==> src/rtl/gfp8_pkg.sv <==
// Shared GFP8 definitions: group geometry, exponent bias, exponent type and
// the dot-sequencer FSM state encoding.
package gfp8_pkg;

  localparam int unsigned GFP_GROUP_SIZE = 32;
  localparam int unsigned GFP_INT_SIZE   = 8;
  localparam int unsigned GFP_BIAS       = 15;

  typedef logic signed [7:0] gfp_exp_t;

  typedef enum logic [1:0] {
    IDLE,
    ISSUE,
    DRAIN,
    DONE
  } seq_state_t;

endpackage

==> src/rtl/gfp8_align_acc.sv <==
// Registered align-and-add of per-group dot results into a block accumulator.
// Optional GFP8_SEQ_ZERO_SKIP_EN: zero mantissas leave the accumulator untouched.
module gfp8_align_acc
  import gfp8_pkg::*;
#(
  parameter int unsigned ACC_W = 48
) (
  input  logic                    i_clk,
  input  logic                    i_reset_n,
  input  logic                    i_clear,
  input  logic                    i_valid,
  input  logic signed [31:0]      i_mantissa,
  input  gfp_exp_t                i_exponent,
  output logic signed [ACC_W-1:0] o_acc,
  output gfp_exp_t                o_acc_exp
);

  localparam int unsigned SH_W = $clog2(ACC_W);

  logic                    first_q;
  logic signed [ACC_W-1:0] acc_q;
  logic signed [ACC_W-1:0] acc_d;
  logic signed [ACC_W-1:0] m_ext;
  gfp_exp_t                exp_q;
  gfp_exp_t                exp_d;
  logic signed [8:0]       diff;
  logic [8:0]              mag;
  logic [SH_W-1:0]         sh;
  logic                    exp_gt;
  logic                    take;

  always_comb begin
    m_ext  = ACC_W'(i_mantissa);
    diff   = 9'(i_exponent) - 9'(exp_q);
    mag    = diff[8] ? 9'(-diff) : 9'(diff);
    // Shifts beyond ACC_W-1 would only repeat the sign bit, so clamp there.
    sh     = (mag > 9'(ACC_W - 1)) ? SH_W'(ACC_W - 1) : SH_W'(mag);
    exp_gt = diff > 9'sd0;
`ifdef GFP8_SEQ_ZERO_SKIP_EN
    take   = i_valid && (i_mantissa != '0);
`else
    take   = i_valid;
`endif
    acc_d  = acc_q;
    exp_d  = exp_q;
    if (first_q) begin
      acc_d = m_ext;
      exp_d = i_exponent;
    end else if (exp_gt) begin
      acc_d = (acc_q >>> sh) + m_ext;
      exp_d = i_exponent;
    end else begin
      acc_d = acc_q + (m_ext >>> sh);
    end
  end

  always_ff @(posedge i_clk or negedge i_reset_n) begin
    if (!i_reset_n) begin
      first_q <= 1'b0;
      acc_q   <= '0;
      exp_q   <= '0;
    end else if (i_clear) begin
      first_q <= 1'b1;
      acc_q   <= '0;
      exp_q   <= '0;
    end else if (take) begin
      first_q <= 1'b0;
      acc_q   <= acc_d;
      exp_q   <= exp_d;
    end
  end

  assign o_acc     = acc_q;
  assign o_acc_exp = exp_q;

endmodule

==> src/rtl/gfp8_dot_sequencer.sv <==
// Streams a command's GFP8 groups through the fixed-latency group-dot datapath
// and folds the returned results into one block result (see GFP8_SEQ_ZERO_SKIP_EN).
module gfp8_dot_sequencer
  import gfp8_pkg::*;
#(
  parameter int unsigned MAX_GROUPS  = 128,
  parameter int unsigned CNT_W       = $clog2(MAX_GROUPS + 1),
  parameter int unsigned DOT_LATENCY = 1,
  parameter int unsigned ACC_W       = 48
) (
  input  logic                                   i_clk,
  input  logic                                   i_reset_n,
  input  logic                                   i_cmd_valid,
  output logic                                   o_cmd_ready,
  input  logic [CNT_W-1:0]                       i_cmd_num_groups,
  input  logic                                   i_grp_valid,
  output logic                                   o_grp_ready,
  input  logic [7:0]                             i_grp_exp_left,
  input  logic [7:0]                             i_grp_exp_right,
  input  logic [GFP_GROUP_SIZE*GFP_INT_SIZE-1:0] i_grp_man_left,
  input  logic [GFP_GROUP_SIZE*GFP_INT_SIZE-1:0] i_grp_man_right,
  output logic [7:0]                             o_dot_exp_left,
  output logic [7:0]                             o_dot_exp_right,
  output logic [GFP_GROUP_SIZE*GFP_INT_SIZE-1:0] o_dot_man_left,
  output logic [GFP_GROUP_SIZE*GFP_INT_SIZE-1:0] o_dot_man_right,
  output logic                                   o_dot_issue,
  input  logic signed [31:0]                     i_dot_mantissa,
  input  gfp_exp_t                               i_dot_exponent,
  output logic                                   o_res_valid,
  input  logic                                   i_res_ready,
  output logic signed [ACC_W-1:0]                o_res_mantissa,
  output gfp_exp_t                               o_res_exponent,
  output logic                                   o_busy
);

  seq_state_t             state_q;
  seq_state_t             state_d;
  logic [CNT_W-1:0]       cnt_q;
  logic [CNT_W-1:0]       n_clamp;
  logic [DOT_LATENCY-1:0] dl_q;
  logic [DOT_LATENCY-1:0] dl_d;
  logic                   accept;
  logic                   grp_hs;

  assign n_clamp = (i_cmd_num_groups > CNT_W'(MAX_GROUPS)) ? CNT_W'(MAX_GROUPS)
                                                           : i_cmd_num_groups;
  assign accept  = i_cmd_valid & o_cmd_ready;
  assign grp_hs  = i_grp_valid & o_grp_ready;
  // Delay line mirrors the datapath pipeline; its MSB marks a result arriving now.
  assign dl_d    = DOT_LATENCY'({dl_q, grp_hs});

  always_ff @(posedge i_clk or negedge i_reset_n) begin
    if (!i_reset_n) begin
      state_q <= IDLE;
      cnt_q   <= '0;
      dl_q    <= '0;
    end else begin
      state_q <= state_d;
      dl_q    <= dl_d;
      if (accept) begin
        cnt_q <= n_clamp;
      end else if (grp_hs) begin
        cnt_q <= cnt_q - CNT_W'(1);
      end
    end
  end

  always_comb begin
    state_d = state_q;
    unique case (state_q)
      IDLE:    if (i_cmd_valid) state_d = (n_clamp == '0) ? DONE : ISSUE;
      ISSUE:   if (grp_hs && cnt_q == CNT_W'(1)) state_d = DRAIN;
      DRAIN:   if (dl_d == '0) state_d = DONE;
      DONE:    if (i_res_ready) state_d = IDLE;
      default: state_d = IDLE;
    endcase
  end

  always_comb begin
    o_cmd_ready     = 1'b0;
    o_grp_ready     = 1'b0;
    o_res_valid     = 1'b0;
    unique case (state_q)
      IDLE:    o_cmd_ready = 1'b1;
      ISSUE:   o_grp_ready = 1'b1;
      DONE:    o_res_valid = 1'b1;
      default: ;
    endcase
    o_busy          = state_q != IDLE;
    o_dot_issue     = grp_hs;
    o_dot_exp_left  = o_grp_ready ? i_grp_exp_left  : '0;
    o_dot_exp_right = o_grp_ready ? i_grp_exp_right : '0;
    o_dot_man_left  = o_grp_ready ? i_grp_man_left  : '0;
    o_dot_man_right = o_grp_ready ? i_grp_man_right : '0;
  end

  gfp8_align_acc #(
    .ACC_W(ACC_W)
  ) u_align_acc (
    .i_clk      (i_clk),
    .i_reset_n  (i_reset_n),
    .i_clear    (accept),
    .i_valid    (dl_q[DOT_LATENCY-1]),
    .i_mantissa (i_dot_mantissa),
    .i_exponent (i_dot_exponent),
    .o_acc      (o_res_mantissa),
    .o_acc_exp  (o_res_exponent)
  );

endmodule

==> config.mk <==
export PLATFORM = asap7
export DESIGN_NAME = gfp8_dot_sequencer
export DESIGN_NICKNAME = d
export VERILOG_FILES = /design/src/rtl/gfp8_pkg.sv /design/src/rtl/gfp8_align_acc.sv /design/src/rtl/gfp8_dot_sequencer.sv
export SDC_FILE = /design/constraint.sdc
export NUM_CORES = 1
export LEC_CHECK = 0
export ABC_AREA = 1
export BUFFER_PORTS_ARGS = -buffer_cell BUFx2_ASAP7_75t_R
export CAP_MARGIN = 10
export CORE_AREA = 1 1 39.4 39.6
export CORNER = WC
export CTS_CLUSTER_SIZE = 8
export DETAILED_ROUTE_END_ITERATION = 12
export DIE_AREA = 0 0 40.4 40.6
export SYNTH_ARGS = -nofsm -noshare
export SYNTH_HDL_FRONTEND = slang
export SYNTH_SLANG_ARGS = --single-unit
==> constraint.sdc <==
# times in ps, capacitances in fF
create_clock -name i_clk -period 1490 [get_ports i_clk]
set_input_delay 74.5 -clock i_clk [delete_from_list [all_inputs] [get_ports i_clk]]
set_output_delay 74.5 -clock i_clk [all_outputs]
set_load 1 [all_outputs]
==> impl_results.md, run 1 <==
* First-pass GRT wire length at 39500 µm
* GR Overflow Total at 0
* N_diodes at 0
* VDD IR max at 2.69 mV
* Port buffer count at 1169
* Crit-path max FO at 39
* Slowest CP cell: DFFASRHQNx1
* Slew HR at 0.0382
* Setup tns final at 0 ps
* Hold crit path type: in2async
* Placed Cells at 5417
* MaxCap Viol Count at 0
* Pwr dens at 5360 nW/µm²
* Placed inst area at 492 µm²
* Startpoint Class: flop
* Worst Slack Setup Final at 38.6 ps
* Via density at 8.79
* Most common cell after layout, fill and taps aside: BUFx2
* Placeable Area at 1470 µm²
* Final setup viols at 0
* First-pass DRT Iterations at 7
* Final HPWL from detailed placement at 29200 µm
* Yosys warns at 1
* Final Critical Period at 1451 ps
* Cell Rows at 142
* CP arrival at 1505 ps
* GPL Wtd Cong at 0.924
* Clock Path Buffers at 2
* Later-pin clock latency in the skew report at 92 ps
* Die Footprint at 1640 µm²
* RSZ-0062 raised after global routing: false
* FFs w/ async S/R, synth at 1.00
* Flop pwr share at 0.043
* Final ANT Viol Nets at 0
* CP max stage delay at 113 ps
* Period utilization at 0.974
* GRT Total Usage at 0.226
* Syn_area_per_cell at 0.102 µm²
* WP data required at 1543 ps
* Final net count at 5666
* Clock share of power at 0.016
* I/O pins at 1170
* Combinational share of power at 0.942
* Gate Count Post-Synth at 4034
* Commonest non-fill, non-tap cells in the layout: 1219 x BUFx2, 593 x OAI21x1, 584 x AND3x1
* Worst-Margin Slew at 308 ps
* Starting density of the core at 0.281
* CTS Buf Count at 9
* Setup Skew at 7.63 ps
* Share of layout cells above drive strength 1 at 0.343
* WL final at 32200 µm
* Final Hold Viols at 0
* # DRC at 0
* Sw Share at 0.645
* CTS tree: done
* Reg clk slew, reported paths at 28 ps
* P_int at 0.936 mW
* Initial DRC Count at 1145
* Dpl ws at 41.3 ps
* Crit. End Element: flop
* CTS Root Buffer Type: BUFx8
* Fmax at 689 MHz
* Sequential share of the synthesized area at 0.0625
* Sw Pwr at 1.71 mW
* Crit path kind: reg2reg
* Sink Count at 68
* Final instance area at 495 µm²
* Run status: completed
* Yosys cell types at 50
* Vias in the first global route at 38700
* Die height at 40.6 µm
* H-tree depth at 3
* Mapped cell area at 413 µm²
* Synth Register Bits at 68
* Largest net degree at the start of global routing at 127
* Critical Path Most Common Cell: OAI21x1
* Dominant synthesized flop cell: DFFASRHQNx1
* Max-slew violation count at 0
* Vias at 47800
* Routed len/inst at 5.91 µm
* Leakage at 5650 nW
* Tot Pwr at 2.65 mW
* Area delta synth->final at 20.0%
* Die Wd at 40.4 µm
* Non-Filler Instances at 5442
[layout make-up]
| cell class | count | area [µm²] |
|---|---|---|
| clock buffers | 10 | 1.78 |
| repair buffers | 1272 | 95.5 |
| tie cells | 68 | 2.97 |
| well taps | 356 | 10.4 |
| multi-input cells | 3195 | 337 |
| inverters | 467 | 21.2 |
| flip-flops and latches | 68 | 25.8 |
| fillers | 7921 | 975 |
| clock inverters | 6 | 0.758 |
[path summary, 6_finish.rpt]
kind                       slack, ps  cells after the start                              endpoint                                 start
setup / recovery                  39                     34     u_align_acc.o_acc[37]$_DFFE_PN0P_  u_align_acc.o_acc_exp[1]$_DFFE_PN0P_
hold / removal                    10                      2      u_align_acc.o_acc[1]$_DFFE_PN0P_                             i_reset_n
setup reg to reg                  39                     34     u_align_acc.o_acc[37]$_DFFE_PN0P_  u_align_acc.o_acc_exp[1]$_DFFE_PN0P_
hold reg to reg                   91                      1                  cnt_q[3]$_DFFE_PN0P_                  cnt_q[3]$_DFFE_PN0P_
max in group asynchronous       1285                      3  u_align_acc.o_acc_exp[7]$_DFFE_PN0P_                             i_reset_n
min in group i_clk                18                      2                  cnt_q[1]$_DFFE_PN0P_                   i_cmd_num_groups[1]
[state kept, by name, indices dropped and copies added, names as in the netlist]
| register | flops |
|---|---|
| u_align_acc.o_acc_exp | 8 |
| dl_q | 1 |
| u_align_acc.o_acc | 48 |
| u_align_acc.first_q | 1 |
| state_q | 2 |
| cnt_q | 8 |
[cell usage after synthesis, types with 28 or more instances]
cell / n / area share
BUFx2: 205 / 0.036
NOR3x1: 30 / 0.012
OAI21x1: 593 / 0.17
AND2x2: 184 / 0.039
XOR2x2: 65 / 0.025
BUFx3: 28 / 0.0059
NAND2x1: 342 / 0.072
NOR2x1: 355 / 0.075
AOI21x1: 550 / 0.16
INVx1: 438 / 0.046
DFFASRHQNx1: 68 / 0.062
OA21x2: 61 / 0.015
NAND2x2: 40 / 0.014
AND3x1: 585 / 0.12
AO21x1: 164 / 0.035
NAND3x1: 90 / 0.035
[routing by layer]
layer  vias up  share of wire  track usage  wire length [µm]
M1       15600              -            -                 -
M2       26000           0.29        0.414              9460
M3        5134           0.43        0.419             13900
M4        1046           0.19        0.183              6130
M5          72          0.072       0.0934              2320
M6          28         0.0079       0.0129               255
M7           -         0.0020      0.00278                65
[stage by stage]
stage                util  hold WS (ps)
finish              0.337          10.1
detailed placement  0.334          88.5
global placement    0.334          89.1
floorplan               -          46.3
global route        0.337          7.56
CTS                 0.336          5.26
[logic make-up after synthesis]
group,after synthesis,share of synthesized area
xor gates and xnor gates,96,0.0375
other,1,0.000106
AOI/OAI and AO/OA,1420,0.390
buffers and inverters,770,0.121
and+or+nand+nor,1674,0.386
adders and majority gates,5,0.00230
DFF,68,0.0625
[power groups by stage]
stage	clock, mW	sequential, mW	combinational (mW)
4_1_cts	0.0414	0.110	2.45
5_1_grt	0.0429	0.113	2.56
3_3_place_gp	0	0.111	2.43
6_report	0.0416	0.113	2.50
2_1_floorplan	0	0.0809	1.97
3_5_place_dp	0	0.111	2.44
[critical path, delay by kind of cell, from the launching register on]
kind	cells	cell delay, ps
AOI/OAI and AO/OA	14	420
DFF	1	113
adders and majority gates	1	71
and+or+nand+nor	15	538
buffers and inverters	4	231
[repair_timing]
action / CTS / global route
gates resized for setup: 0 / 6
hold buffers: 1 / 0
setup buffers: 0 / 8
endpoints found under the hold margin: 19 / 0
setup endpoints to repair: 0 / 26
Note: power is estimated with default switching activity, not from simulation.
==> run 2, diff against run 1 <==
==> constraint.sdc (replaced) <==
# times in ps, capacitances in fF
create_clock -name i_clk -period 1230 [get_ports i_clk]
set_input_delay 61.5 -clock i_clk [delete_from_list [all_inputs] [get_ports i_clk]]
set_output_delay 61.5 -clock i_clk [all_outputs]
set_load 1 [all_outputs]
==> run 2 against run 1 <==
The flow now finishes with violations (setup timing); final cell count increased by 16%; sequential power up 21%; critical path depth is the same; global-route usage increased by 0.62 points; clock skew is 0.37 ps higher; fmax grew 7.1%.
==> impl_results.md, run 2 (synthesis gave the netlist of run 1 again) <==
* Run status: complete, but fails checks
* Failing checks: setup timing
* Period utilization at 1.10 (+0.128)
* Fmax at 738 MHz (+7.1%)
* Slowest CP cell: FAx1
* Finished Core Util at 0.391 (+0.0541)
* CTS tree: done
* CP arrival at 1412 ps (-93 ps)
* Initial DRC Count at 936 (-18%)
* RSZ-0062 raised after global routing: true
* H-tree depth at 3 (unchanged)
* Starting density of the core at 0.281 (unchanged)
* Placed inst area at 555 µm² (+13%)
* Worst Slack Setup Final at -126 ps (-164 ps)
* Routed len/inst at 5.25 µm (-11%)
* Die Wd at 40.4 µm (unchanged)
* Final net count at 6548 (+16%)
* CP max stage delay at 120 ps (+7 ps)
* WP data required at 1286 ps (-257 ps)
* Slew HR at 0.115 (+0.0769)
* Crit-path max FO at 7 (-82%)
* I/O pins at 1170 (unchanged)
* First-pass DRT Iterations at 7 (unchanged)
* GR Overflow Total at 0 (unchanged)
* GPL Wtd Cong at 1.02 (+10%)
* Via density at 8.09 (-7.9%)
* Sink Count at 68 (unchanged)
* GRT Total Usage at 0.232 (+0.00623)
* Placeable Area at 1470 µm² (unchanged)
* Hold crit path type: in2reg
* Commonest non-fill, non-tap cells in the layout: 1857 x BUFx2, 593 x OAI21x1, 582 x AND3x1
* Final setup viols at 44 (+44)
* Final instance area at 575 µm² (+16%)
* Setup Skew at 8.00 ps (+0.367 ps)
* Pwr dens at 6680 nW/µm² (+25%)
* Die height at 40.6 µm (unchanged)
* Largest register FFs at 48 (unchanged)
* CTS Root Buffer Type: BUFx8
* VDD IR max at 2.11 mV (-21%)
* Largest net degree at the start of global routing at 98 (-23%)
* Startpoint Class: flop
* Worst-Margin Slew at 283 ps (-24.6 ps)
* Port buffer count at 1169 (unchanged)
* Clock Path Buffers at 2 (unchanged)
* Max-slew violation count at 0 (unchanged)
* CTS Buf Count at 9 (unchanged)
* Reg clk slew, reported paths at 26 ps (-2 ps)
* N_diodes at 0 (unchanged)
* Final ANT Viol Nets at 0 (unchanged)
* MaxCap Viol Count at 0 (unchanged)
* Critical Path Most Common Cell: OAI21x1
* # DRC at 0 (unchanged)
* Final Hold Viols at 0 (unchanged)
* Share of layout cells above drive strength 1 at 0.452 (+0.109)
* Crit. End Element: flop
* Vias at 51200 (+7.0%)
* Later-pin clock latency in the skew report at 92 ps (about the same)
* Final HPWL from detailed placement at 30300 µm (+3.6%)
* Die Footprint at 1640 µm² (unchanged)
* Leakage at 7360 nW (+30%)
* First-pass GRT wire length at 40700 µm (+3.0%)
* Cell Rows at 142 (unchanged)
* Crit path kind: reg2reg
* Tot Pwr at 3.84 mW (+45%)
* Vias in the first global route at 41900 (+8.4%)
* Most common cell after layout, fill and taps aside: BUFx2
* Area delta synth->final at 39.2%
* WL final at 33200 µm (+3.2%)
* Final Critical Period at 1356 ps (-95.9 ps)
run 2: per-layer routing:
layer / global-route usage / share of wire / wire, µm / vias to the layer above
M1: - / - / - / 17300
M2: 0.439 / 0.30 / 10000 / 27300
M3: 0.393 / 0.40 / 13200 / 5415
M4: 0.219 / 0.22 / 7260 / 1038
M5: 0.105 / 0.077 / 2550 / 56
M6: 0.00661 / 0.0042 / 138 / 20
M7: 0.00355 / 0.0020 / 65 / -
run 2: worst max-delay path: cells and delay by family (launching register included):
family / cells / cell delay [ps]
AO/OA/AOI/OAI: 15 / 485
XOR/XNOR: 1 / 65
adder cells (fa/ha/maj): 2 / 176
buffers and inverters: 5 / 175
flip-flops: 1 / 102
AND/OR/NAND/NOR: 11 / 304
run 2: report_power, final:
| part | switching [mW] | internal [mW] |
|---|---|---|
| clock | 0.0262 | 0.0242 |
| combinational | 2.15 | 1.49 |
| sequential | 0.0582 | 0.0791 |
| total | 2.24 | 1.59 |
run 2: path summary, 6_finish.rpt:
path / to / depth (start not counted) / from / slack (ps)
setup / recovery: u_align_acc.o_acc[38]$_DFFE_PN0P_ / 34 / u_align_acc.o_acc_exp[4]$_DFFE_PN0P_ / -126
hold / removal: cnt_q[1]$_DFFE_PN0P_ / 2 / i_cmd_num_groups[1] / 10
setup reg to reg: u_align_acc.o_acc[38]$_DFFE_PN0P_ / 34 / u_align_acc.o_acc_exp[4]$_DFFE_PN0P_ / -126
hold reg to reg: cnt_q[3]$_DFFE_PN0P_ / 1 / cnt_q[3]$_DFFE_PN0P_ / 92
max in group asynchronous: u_align_acc.o_acc_exp[7]$_DFFE_PN0P_ / 3 / i_reset_n / 1011
min in group asynchronous: u_align_acc.o_acc[0]$_DFFE_PN0P_ / 2 / i_reset_n / 19
run 2: what timing repair did:
action,CTS,global route
cloned,5,3
hold buffers,1,0
gates resized for setup,103,85
pin swaps,71,111
setup buffers,39,60
endpoints found under the hold margin,21,0
setup endpoints to repair,45,45
run 2: stage by stage:
stage	instances	setup slack, ps	TNS [ps]	hold WS (ps)
floorplan	4101	-110	-1635	33.3
global placement	6202	-108	-3896	89.7
detailed placement	6202	-129	-4674	89.0
CTS	6263	-96.7	-3493	1.50
global route	6324	-148	-5659	1.72
finish	6324	-126	-4361	9.64
run 2: layout make-up:
cell class,instances,area (µm²)
clock buffer,10,1.78
clock inverter,6,0.758
fill,8105,895
inverter,467,21.7
multi-input combinational,3195,340
sequential,68,25.8
tap,356,10.4
tie,68,2.97
timing repair buffer,2154,171
